File: config.mk
export PLATFORM = asap7
export DESIGN_NAME = pwm_frame_sequencer
export DESIGN_NICKNAME = d
export VERILOG_FILES = /design/src/rtl/cim_pkg.sv /design/src/rtl/pwm_phase_counter.sv /design/src/rtl/pwm_frame_sequencer.sv
export SDC_FILE = /design/constraint.sdc
export NUM_CORES = 1
export LEC_CHECK = 0
export BUFFER_PORTS_ARGS = -buffer_cell BUFx2_ASAP7_75t_R
export CORE_MARGIN = 1
export CORE_UTILIZATION = 60
export CORNER = TC
export CTS_CLUSTER_SIZE = 30
export DETAILED_ROUTE_END_ITERATION = 6
export PLACE_DENSITY = 0.87
export SLEW_MARGIN = 25
export SYNTH_ARGS = -nofsm -noshare
export SYNTH_HDL_FRONTEND = slang
export SYNTH_SLANG_ARGS = --single-unit
File: constraint.sdc
# times in ps, capacitances in fF
create_clock -name clk_1Mhz -period 840 [get_ports clk_1Mhz]
set_clock_uncertainty 15 [all_clocks]
set_input_delay 42 -clock clk_1Mhz [delete_from_list [all_inputs] [get_ports clk_1Mhz]]
set_output_delay 42 -clock clk_1Mhz [all_outputs]
set_load 1 [all_outputs]
File: src/rtl/cim_pkg.sv
// Shared constants and types for the time-domain CIM PWM front end.
// PWM_SEQ_DOUBLE_BUFFER_EN (see pwm_frame_sequencer) does not affect this package.
package cim_pkg;

    localparam int PWM_PHASE_W  = 7;
    localparam int PWM_PERIOD   = 128;
    localparam int PWM_DUTY_MSB = 9;
    localparam int PWM_DUTY_LSB = 3;

    typedef enum logic [1:0] {
        IDLE,
        PENDING,
        RUN
    } seq_state_e;

endpackage

File: src/rtl/pwm_phase_counter.sv
// Free-running PWM phase counter; resets and counts in lockstep with the pwm row drivers.
// wrap is high during the last cycle of each period (phase == PWM_PERIOD-1).
module pwm_phase_counter
    import cim_pkg::*;
(
    input  logic                   clk_1Mhz,
    input  logic                   reset_n,
    output logic [PWM_PHASE_W-1:0] phase,
    output logic                   wrap
);

    logic [PWM_PHASE_W-1:0] phase_reg;

    always_ff @(posedge clk_1Mhz or negedge reset_n) begin
        if (!reset_n) begin
            phase_reg <= '0;
        end else begin
            phase_reg <= phase_reg + 1'b1;
        end
    end

    assign phase = phase_reg;
    assign wrap  = (phase_reg == PWM_PHASE_W'(PWM_PERIOD - 1));

endmodule

File: src/rtl/pwm_frame_sequencer.sv
// Launches buffered input vectors onto the pwm row drivers at period boundaries and frames them.
// Define PWM_SEQ_DOUBLE_BUFFER_EN to accept the next vector while a frame is running.
module pwm_frame_sequencer
    import cim_pkg::*;
#(
    parameter int WIDTH = 10,
    parameter int ROWS  = 8,
    parameter int CNT_W = 16
) (
    input  logic                    clk_1Mhz,
    input  logic                    reset_n,
    input  logic                    run_en,
    input  logic                    in_valid,
    output logic                    in_ready,
    input  logic [ROWS*WIDTH-1:0]   in_words,
    output logic [ROWS*WIDTH-1:0]   word_out,
    output logic                    frame_start,
    output logic                    sample_strobe,
    output logic                    busy,
    output logic [CNT_W-1:0]        frames_done
);

    logic [PWM_PHASE_W-1:0] phase;
    logic                   wrap;
    logic                   unused_phase;

    seq_state_e             state_reg, state_next;
    logic                   buf_full_reg, buf_full_next;
    logic                   frame_start_reg, frame_start_next;
    logic                   sample_strobe_reg, sample_strobe_next;
    logic [CNT_W-1:0]       frames_done_reg, frames_done_next;

    logic                   frame_active;
    logic                   transfer;
    logic                   launch;

    pwm_phase_counter u_phase (
        .clk_1Mhz (clk_1Mhz),
        .reset_n  (reset_n),
        .phase    (phase),
        .wrap     (wrap)
    );

    // Only the wrap flag matters here; the raw phase is for the drivers alongside.
    assign unused_phase = ^phase;

    assign frame_active = (state_reg == RUN);
    assign transfer     = in_valid && in_ready;
    assign launch       = wrap && buf_full_reg && run_en;
    assign busy         = frame_active || buf_full_reg;

`ifdef PWM_SEQ_DOUBLE_BUFFER_EN
    assign in_ready = !buf_full_reg;
`else
    assign in_ready = !buf_full_reg && !frame_active;
`endif

    always_ff @(posedge clk_1Mhz or negedge reset_n) begin
        if (!reset_n) begin
            state_reg         <= IDLE;
            buf_full_reg      <= 1'b0;
            frame_start_reg   <= 1'b0;
            sample_strobe_reg <= 1'b0;
            frames_done_reg   <= '0;
        end else begin
            state_reg         <= state_next;
            buf_full_reg      <= buf_full_next;
            frame_start_reg   <= frame_start_next;
            sample_strobe_reg <= sample_strobe_next;
            frames_done_reg   <= frames_done_next;
        end
    end

    always_comb begin
        state_next         = state_reg;
        buf_full_next      = buf_full_reg;
        frame_start_next   = 1'b0;
        sample_strobe_next = 1'b0;
        frames_done_next   = frames_done_reg;

        // A transfer on the wrap edge lands in the buffer after the launch decision,
        // so it waits a whole period.
        if (transfer) begin
            buf_full_next = 1'b1;
        end

        if (wrap) begin
            frame_start_next   = launch;
            sample_strobe_next = frame_active;
            if (frame_active) begin
                frames_done_next = frames_done_reg + 1'b1;
            end
            if (launch) begin
                buf_full_next = 1'b0;
                state_next    = RUN;
            end else if (buf_full_next) begin
                state_next    = PENDING;
            end else begin
                state_next    = IDLE;
            end
        end else if (transfer && (state_reg == IDLE)) begin
            state_next = PENDING;
        end
    end

    generate
        for (genvar gi = 0; gi < ROWS; gi++) begin : g_row
            logic [WIDTH-1:0] bufq_reg;
            logic [WIDTH-1:0] word_reg;

            always_ff @(posedge clk_1Mhz or negedge reset_n) begin
                if (!reset_n) begin
                    bufq_reg <= '0;
                    word_reg <= '0;
                end else begin
                    if (transfer) begin
                        bufq_reg <= in_words[gi*WIDTH +: WIDTH];
                    end
                    if (wrap) begin
                        word_reg <= launch ? bufq_reg : '0;
                    end
                end
            end

            assign word_out[gi*WIDTH +: WIDTH] = word_reg;
        end
    endgenerate

    assign frame_start   = frame_start_reg;
    assign sample_strobe = sample_strobe_reg;
    assign frames_done   = frames_done_reg;

endmodule

After elaboration in Yosys (flattened, before gate mapping) --
Index checks and enable logic that the tools add are counted.
Word-level totals: bits in registers 188, bits in latches 0, RAM bits 0, bits in read-only memories 0, input port bits 84, logic and storage cells 54, memories kept 0
Operators by class: add/subtract/negate cells 2, $mul 0, divide/modulo/power cells 0, magnitude comparators 0, eq/ne operators 2, shift operators 0, muxes and demuxes 17, bitwise logic cells 0, reductions and logical operators 11
Operator list (number):
- 10-bit 2-to-1 mux | 8
- 16-bit by 1-bit adder with 16-bit output (second input constant) | 1
- 7-bit by 1-bit adder with 7-bit output (second input constant) | 1
- 7-bit == test (second input constant) | 1
- 1-bit 2-to-1 mux | 6
- 2-bit 2-to-1 mux | 3
- 1-bit logical AND | 5
- 2-bit == test (second input constant) | 1
- 1-bit zero test | 2
- 2-bit zero test | 1
- 2-bit AND reduction | 1
- 2-bit nonzero test | 1
- 1-bit logical OR | 1

Longest topological paths before layout --
Gate-level depths: netlist of the first run.
word-level depth 8, depth in mapped cells 7, gate-level depth less buffers 4

Hierarchy --
From an unflattened synthesis of the first run, not the netlist that was laid out.
Unflattened totals: cells, all modules 641, area total of the unflattened synthesis 111.960 sq um
By module, submodules not included:
- pwm_frame_sequencer | instances 1, cells each 614, area an instance 107.528 sq um
- pwm_phase_counter | instances 1, cells each 27, area an instance 4.432 sq um

Least setup slack after synthesis of the first run --
Ideal clock, no wire load.
path kind register to register, start point reg u_phase.phase_reg[0], in the netlist u_phase.phase[0], end point reg frames_done_reg[11], in the netlist frames_done[11], library setup time 24.9 ps, data arrival time 278.8 ps, required time 800.1 ps, path slack 521.3 ps, cell stages (with the launch flop) 6, path buffers 1, clock period less this slack 318.7 ps, path through DFFASRHQNx1 OR5x1 OR5x1 BUFx6f OR4x1 XNOR2x1
On the way: longest elaborated chain between the ends 2
RTL lines:
- from (decl) | RTL line pwm_phase_counter.sv:12 | logic [PWM_PHASE_W-1:0] phase_reg;
- from (signal assigned) | RTL line pwm_phase_counter.sv:18 | phase_reg <= phase_reg + 1'b1;
- 7-bit == test | RTL line pwm_phase_counter.sv:23 | assign wrap = (phase_reg == PWM_PHASE_W'(PWM_PERIOD - 1));
- 2-bit AND reduction (no source line)
- to (signal assigned) | RTL line pwm_frame_sequencer.sv:70 | frames_done_reg <= frames_done_next;
- to (decl) | RTL line pwm_frame_sequencer.sv:31 | logic [CNT_W-1:0] frames_done_reg, frames_done_next;
No other way between the ends. A chain may end at the register's enable or synchronous reset.

Worst setup path in the final report of the first run --
start point reg u_phase.phase_reg[0], in the netlist u_phase.phase[0], end point reg g_row[4].word_reg[0]
On the way: longest elaborated chain between the ends 4
RTL lines:
- 7-bit == test (*) | RTL line pwm_phase_counter.sv:23
- 1-bit logical AND (2 in series) | RTL line pwm_frame_sequencer.sv:49 | assign launch = wrap && buf_full_reg && run_en;
- 10-bit 2-to-1 mux | RTL line pwm_frame_sequencer.sv:120 | word_reg <= launch ? bufq_reg : '0;
- to (signal assigned) | RTL line pwm_frame_sequencer.sv:120
- to (decl) | RTL line pwm_frame_sequencer.sv:109 | logic [WIDTH-1:0] word_reg;
Mark *: on every way between the ends. The rest lies on a longest branch, timed or not.

==> flow_summary.ini, run 1 <==
[worst_setup_path]
critPathMaxFanout = 84
critPathBufInv = 1
crit_start = u_phase.phase[0]
worstSetupEndpointType = flop
crit_path_start_kind = flop
arrival_ps = 468
critPathTopFamily = simple AND/OR/NAND/NOR gates
cp_slowest_stage_delay_ps = 77
worstPathRequired_ps = 892
r2r_start = u_phase.phase[0]
crit_type = reg -> reg
crit_slowest_cell = DFFASRHQNx1
crit_chain = OR5x1 > NOR2x1 > BUFx6f > OAI22x1

[route]
drt_iter0_drc = 316
wl_m4_um = 368
drt-total-wl_mm = 2.71
ant_nets = 0
avgRoutedWirePerCell_um = 2.00
drc = 0
highest_layer = M5
first_pass_iters = 4
wl_m2_um = 738
viasPerCell = 6.50
vias = 8785
wl_m3_mm = 1.48

[floorplanning]
dieArea_um2 = 244
start_util = 0.607
rows = 50
die_w_um = 15.6
fp.coreArea_um2 = 184
io_pins = 184
dieHeight_um = 15.6

[placed_design]
dp_hpwl_mm = 1.43
io_buffers = 183
place.gp.congestion = 0.550

[synth]
synthTopCellsByCount = DFFASRHQNx1 (188), INVx1 (103), NOR2x1 (83), AO21x1 (80), OAI22x1 (80)
synthCells = 632
netlist_top_cells_area = DFFASRHQNx1 (64%), OAI22x1 (10%), NOR2x1 (6.5%), AO21x1 (6.3%), INVx1 (4.0%)
yosysWarnings = 1
ys_seq_elements = 188
async_flop_share = 1.00
syn_area_per_cell_um2 = 0.177
synth_top_area_share = 0.639
yosys.cell_types.count = 20
yosysMostFrequentCell = DFFASRHQNx1
synth_area_leader_cell = DFFASRHQNx1
netlist_area_um2 = 112
synth-seq-area-share = 0.639
synth_flop_cell = DFFASRHQNx1

[cts]
clock_sinks = 188
cts_buffer_depth = 2
cts_tree = built
cts_setup_buffers = 0
cts_inserted_buffers = 17
root_buffer = BUFx4
htreeDepth = 4
clk_pin_slew_ps = 17
clock_latency_ps = 86

[finish]
antenna_cells = 0
multiInputGateArea_um2 = 32.9
fillers = 621
drive_gt1_frac = 0.395
nNetsFinal = 1323
ff_latch_area_um2 = 71.3
area_growth_pct = 42.9

[worst_hold_path]
min_from = in_valid
hp-class = in -> reg

[sta]
hold_slack_ps = 4.64
slew_violations = 28
finalSetupViolCount = 0
rsz0062_at_grt = false
max_slew_margin = -0.0862
clock.fmax_mhz = 2410
tightest_slew_ps = 348
period_minus_slack_ps = 416
hold_viol = 0
fin_tns_setup_ps = 0
fin_crit_sh = 0.495

[grt]
grt_max_degree = 142
grt_usage = 0.126
grt_pass1_vias = 8093
grt_pass1_wl_mm = 4.00
grt-ovfl-total = 0

[run_status]
status = finished with violations
violations = slew limit

[power_and_ir_drop]
power.leakage_uw = 0.126
ir_worst_vdd_v = 0.00168
total_power_uw = 687
p_per_area_mw_per_mm2 = 4310

[job]
drv_cap = 0
## cell type report
type / count / area share
inverter: 103 / 0.0283
clock buffer: 22 / 0.0265
multi-input combinational: 302 / 0.206
tap: 100 / 0.0183
sequential: 188 / 0.447
clock inverter: 10 / 0.00723
timing repair buffer: 439 / 0.215
tie: 188 / 0.0516
## path summary, 6_finish.rpt
path,slack (ps),to,depth (start not counted)
min in group asynchronous,13,g_row[4].word_reg[5],5
max reg2reg,424,g_row[4].word_reg[0],4
min reg2reg,39,g_row[0].word_reg[1],1
max in group asynchronous,554,g_row[4].bufq_reg[7],9
max,424,g_row[4].word_reg[0],4
min,5,state_reg[0],5
## where the power goes
part / leakage [uW] / internal (uW) / switching (uW)
logic: 0.0845 / 94.4 / 60.9
registers: 0.0346 / 280 / 41.0
clock network: 0.00740 / 110 / 102
total: 0.126 / 484 / 204
## worst register-to-register path: stages, from the launching register on
cell and delay, ps:
DFFASRHQNx1 77, OR5x1 74, NOR2x1 27, BUFx6f 60, OAI22x1 145
## placed cells by master, fill, tap and decap left out, types with 4 or more instances in the layout
| master | Yosys | layout |
|---|---|---|
| BUFx2 | 37 | 428 |
| DFFASRHQNx1 | 188 | 188 |
| TIEHIx1 | 1 | 188 |
| INVx1 | 103 | 103 |
| NOR2x1 | 83 | 83 |
| AO21x1 | 80 | 80 |
| OAI22x1 | 80 | 80 |
| BUFx10 | 0 | 19 |
| OR3x1 | 8 | 8 |
| OAI21x1 | 7 | 7 |
| OR4x1 | 7 | 7 |
| XNOR2x2 | 7 | 7 |
| AND2x2 | 6 | 6 |
| XNOR2x1 | 5 | 5 |
| XOR2x2 | 4 | 4 |
| OR5x1 | 4 | 4 |
| OA21x2 | 4 | 4 |
| BUFx24 | 0 | 4 |
## timing repair
action	CTS	global route
hold buffers	222	23
resized for setup	0	0
endpoints found under the hold margin	192	64
## metal layers
| metal | vias up | track usage |
|---|---|---|
| M7 | - | 0 |
| M2 | 4690 | 0.262 |
| M3 | 892 | 0.277 |
| M1 | 3072 | - |
| M5 | 0 | 0.0415 |
| M6 | 0 | 0 |
| M4 | 131 | 0.0378 |
## through the flow
stage / utilization / setup WS [ps] / instances / instance area (um2)
after floorplan: - / 521 / 819 / 120
after global placement: 0.728 / 477 / 1069 / 134
after detailed placement: 0.728 / 469 / 1069 / 134
after CTS: 0.845 / 443 / 1323 / 155
after global routing: 0.868 / 440 / 1352 / 159
final: 0.868 / 424 / 1352 / 159
## logic make-up after synthesis
family	after synthesis	share of synthesized area
buffers and inverters	141	0.0659
AND/OR/NAND/NOR	112	0.0898
flip-flops	188	0.639
XOR/XNOR	16	0.0237
AO/OA/AOI/OAI	174	0.181
other	1	0.000392
(Power assumes the default switching activity.)
==> inputs of run 2 (changes only) <==
Settings changed: CORE_UTILIZATION 60 to 55, PLACE_DENSITY 0.87 to 0.81.
Clock period 840 ps to 430 ps, I/O delays scaled along.
==> run 2 against run 1 <==
The flow now finishes without violations. Highest routed layer unchanged. Non-clock buffer count increased by 84. First-iteration DRC count shrank 15%. Clock-buffer cell count fell by 4. Global-route usage is 1.4 points lower. Largest power group unchanged.
==> flow_summary.ini, run 2 (same netlist as run 1, synthesis figures left out) <==
[placed_design]
place.gp.congestion = 0.549
placed_cells = 1076
dp_hpwl_mm = 1.41
place_area_um2 = 134
io_buffers = 183

[floorplanning]
dieHeight_um = 16.2
fp.coreArea_um2 = 199
dieArea_um2 = 264
die_w_um = 16.2
rows = 52
io_pins = 184
start_util = 0.559

[worst_setup_path]
critPathTopFamily = simple AND/OR/NAND/NOR gates
crit_path_start_kind = flop
arrival_ps = 427
critPathBufInv = 1
cp_slowest_stage_delay_ps = 76
crit_chain = OR5x1 > NOR2x1 > BUFx6f > OAI22x1
crit_type = reg -> reg
worstPathRequired_ps = 486
crit_slowest_cell = DFFASRHQNx1
critPathMaxFanout = 84
worstSetupEndpointType = flop

[grt]
grt_pass1_wl_mm = 3.86
grt_max_degree = 102
grt_pass1_vias = 7935
grt-ovfl-total = 0
grt_usage = 0.112

[finish]
instances_no_fill = 1438
antenna_cells = 0
drive_gt1_frac = 0.432
final_area_um2 = 164
layout_commonest_cell = BUFx2
nNetsFinal = 1407
area_growth_pct = 47.0
fin_util = 0.823
most-common-layout-cells = BUFx2 (514), DFFASRHQNx1 (188), TIEHIx1 (188)

[worst_hold_path]
hp-class = in -> reg

[sta]
period_minus_slack_ps = 371
fin_tns_setup_ps = 0
rsz0062_at_grt = false
fin_crit_sh = 0.864
finalSetupViolCount = 0
slew_violations = 0
max_slew_margin = 0.183
clock.fmax_mhz = 2690
hold_slack_ps = 3.84
tightest_slew_ps = 261
hold_viol = 0

[cts]
cts_buffer_depth = 2
post_cts_resized = 0
clock_sinks = 188
cts_tree = built
htreeDepth = 4
root_buffer = BUFx4
clock_latency_ps = 85
cts_inserted_buffers = 17
cts_setup_buffers = 0
hold_buffers = 222
clk_pin_slew_ps = 17

[route]
drt_iter0_drc = 268
ant_nets = 0
drc = 0
first_pass_iters = 5
viasPerCell = 6.23
avgRoutedWirePerCell_um = 1.90
vias = 8965
drt-total-wl_mm = 2.74

[run_status]
status = complete, no violations

[job]
drv_cap = 0

[power_and_ir_drop]
p_per_area_mw_per_mm2 = 8010
power.leakage_uw = 0.129
ir_worst_vdd_v = 0.00393
[run 2: cell count changes in the layout (fill, tap and decap cells not counted), moves of 2 or more]
cell	before	now
BUFx2	428	514
BUFx16f	2	0
BUFx6f	2	4
INVx4	3	5
BUFx24	4	1
[run 2: routing by layer]
metal	vias to the layer above	wire length, um	track usage
M3	778	1500	0.243
M7	-	0	0
M5	0	131	0.0392
M4	151	305	0.0366
M1	3236	-	-
M6	0	0	0
M2	4800	796	0.229
[run 2: worst paths after layout]
path	endpoint	cells past startpoint	slack [ps]	start
setup / recovery	g_row[3].word_reg[0]	4	59	u_phase.phase[0]
hold reg to reg	g_row[5].word_reg[4]	1	37	g_row[5].bufq_reg[4]
hold / removal	state_reg[0]	6	4	in_valid
min in group asynchronous	g_row[1].bufq_reg[1]	6	17	reset_n
setup reg to reg	g_row[3].word_reg[0]	4	59	u_phase.phase[0]
max in group asynchronous	g_row[1].bufq_reg[6]	7	280	reset_n
[run 2: layout make-up]
type | count | area (um2)
sequential | 188 | 71.3
fill | 735 | 35.4
clock inverter | 12 | 1.53
timing repair buffer | 523 | 39.1
inverter | 103 | 4.51
tie | 188 | 8.22
tap | 104 | 3.03
multi-input combinational | 302 | 32.9
clock buffer | 18 | 3.44
[run 2: tightest hold or removal path, stage by stage]
cell     delay, ps
BUFx2           15
AND2x2          21
OAI21x1         13
AOI21x1         10
AO21x1          18
BUFx2           18
[run 2: per-stage QoR]
stage	worst slack, ps	power (uW)
floorplan	111	768
global placement	78.0	802
detailed placement	75.6	806
CTS	73.6	1270
global route	60.3	1350
finish	58.6	1310
[run 2: report_power, final]
group          total (uW)  internal, uW  switching, uW
Clock                 378           179            199
Sequential            623           546           77.0
Combinational         313           191            122
Total                1310           917            398
==> inputs of run 3 (changes only) <==
Settings changed: CORE_UTILIZATION 55 to 57, CTS_BUF_LIST from default to BUFx8_ASAP7_75t_R, GPL_ROUTABILITY_DRIVEN from default to 0, PLACE_DENSITY 0.81 to 0.84.
==> run 3 against run 2 <==
Cell count decreased by 5.9%. Sequential share of layout area up 2.0 points. Utilization down 0.46 points. Worst setup slack improved by 1.1 ps. First-iteration DRC count down 24%. Final area down 4.3%. Sequential cell count unchanged. Via count decreased by 5.2%. Combinational power fell by 6%. Critical path type unchanged. Largest power group unchanged. Highest routed layer unchanged.
==> flow_summary.ini, run 3 (same netlist as run 1, synthesis figures left out) <==
[cts]
root_buffer = BUFx8
cts_buffer_depth = 2
clock_latency_ps = 69
htreeDepth = 4
cts_tree = built
cts_inserted_buffers = 17
clock_sinks = 188
clk_pin_slew_ps = 22

[finish]
fin_util = 0.818
nNetsFinal = 1323
antenna_cells = 0
most-common-layout-cells = BUFx2 (429), DFFASRHQNx1 (188), TIEHIx1 (188)
area_growth_pct = 40.7
layout_commonest_cell = BUFx2
drive_gt1_frac = 0.392
final_area_um2 = 157

[worst_setup_path]
worstSetupEndpointType = flop
arrival_ps = 418
crit_type = reg -> reg
crit_path_start_kind = flop
critPathMaxFanout = 84
worstPathRequired_ps = 478

[power_and_ir_drop]
p_per_area_mw_per_mm2 = 8010
power.leakage_uw = 0.121
ir_worst_vdd_v = 0.00363

[route]
wl_m4_um = 295
drt_iter0_drc = 205
vias = 8501
viasPerCell = 6.28
drt-total-wl_mm = 2.52
first_pass_iters = 4
drc = 0
wl_m3_mm = 1.35
ant_nets = 0
avgRoutedWirePerCell_um = 1.86
wl_m2_um = 748

[sta]
hold_viol = 0
max_slew_margin = 0.310
finalSetupViolCount = 0
hold_slack_ps = 7.56
period_minus_slack_ps = 370
clock.fmax_mhz = 2700
slew_violations = 0
rsz0062_at_grt = false
fin_tns_setup_ps = 0
fin_crit_sh = 0.861
tightest_slew_ps = 221

[placed_design]
place_area_um2 = 134
dp_hpwl_mm = 1.39
io_buffers = 183

[floorplanning]
rows = 51
die_w_um = 16.0
fp.coreArea_um2 = 192
io_pins = 184
start_util = 0.581
dieHeight_um = 16.0
dieArea_um2 = 256

[grt]
grt_max_degree = 90
grt_pass1_wl_mm = 3.98
grt_pass1_vias = 8031
grt-ovfl-total = 0
grt_usage = 0.119

[run_status]
status = complete, no violations

[job]
drv_cap = 0

[worst_hold_path]
hp-class = in -> reg
run 3: final timing paths:
path                                      startpoint  slack, ps  cells after the start              endpoint
worst min-delay path                    in_words[36]          8                      5  g_row[3].bufq_reg[6]
min in group asynchronous                    reset_n         14                      5  g_row[0].bufq_reg[7]
max in group asynchronous                    reset_n        329                      5  g_row[1].word_reg[7]
worst min register to register  g_row[5].bufq_reg[2]         34                      1  g_row[5].word_reg[2]
worst max register to register          buf_full_reg         60                      6  g_row[2].bufq_reg[4]
worst max-delay path                    buf_full_reg         60                      6  g_row[2].bufq_reg[4]
run 3: power breakdown:
part           leakage, uW  internal, uW  switching [uW]
registers           0.0346           545            76.3
clock network      0.00545           149             192
logic               0.0813           179             114
total                0.121           874             383
run 3: worst max-delay path: stages (launching register included):
cell and delay [ps]:
DFFASRHQNx1 75, AND2x2 33, OA21x2 52, BUFx10 49
NOR2x1 34, AO21x1 28, BUFx2 21
run 3: final cells by class:
cell class,instances,area (um2)
Sequential cell,188,71.3
Fill cell,710,34.9
Multi-Input combinational cell,302,32.9
Timing Repair Buffer,439,32.7
Tie cell,188,8.22
Inverter,103,4.51
Clock buffer,17,2.97
Tap cell,102,2.97
Clock inverter,14,1.41
run 3: metrics by stage:
step | setup slack (ps) | std cells | power, uW
2_1_floorplan | 111 | 819 | 768
3_3_place_gp | 77.1 | 1074 | 802
3_5_place_dp | 72.7 | 1074 | 806
4_1_cts | 70.4 | 1327 | 1230
5_1_grt | 62.5 | 1353 | 1290
6_report | 59.7 | 1353 | 1260
run 3: metal layers:
layer	vias to the layer above	global-route usage	part of all wire
M1	3072	-	-
M2	4572	0.251	0.30
M3	724	0.253	0.54
M4	133	0.0358	0.12
M5	0	0.0422	0.050
M6	0	0	0
M7	-	0	0
run 3: repair_timing:
item	in CTS	in global routing
hold buffers	222	26
resized for setup	0	0
setup buffers	0	0
setup endpoints to repair	0	0
endpoints found under the hold margin	167	93
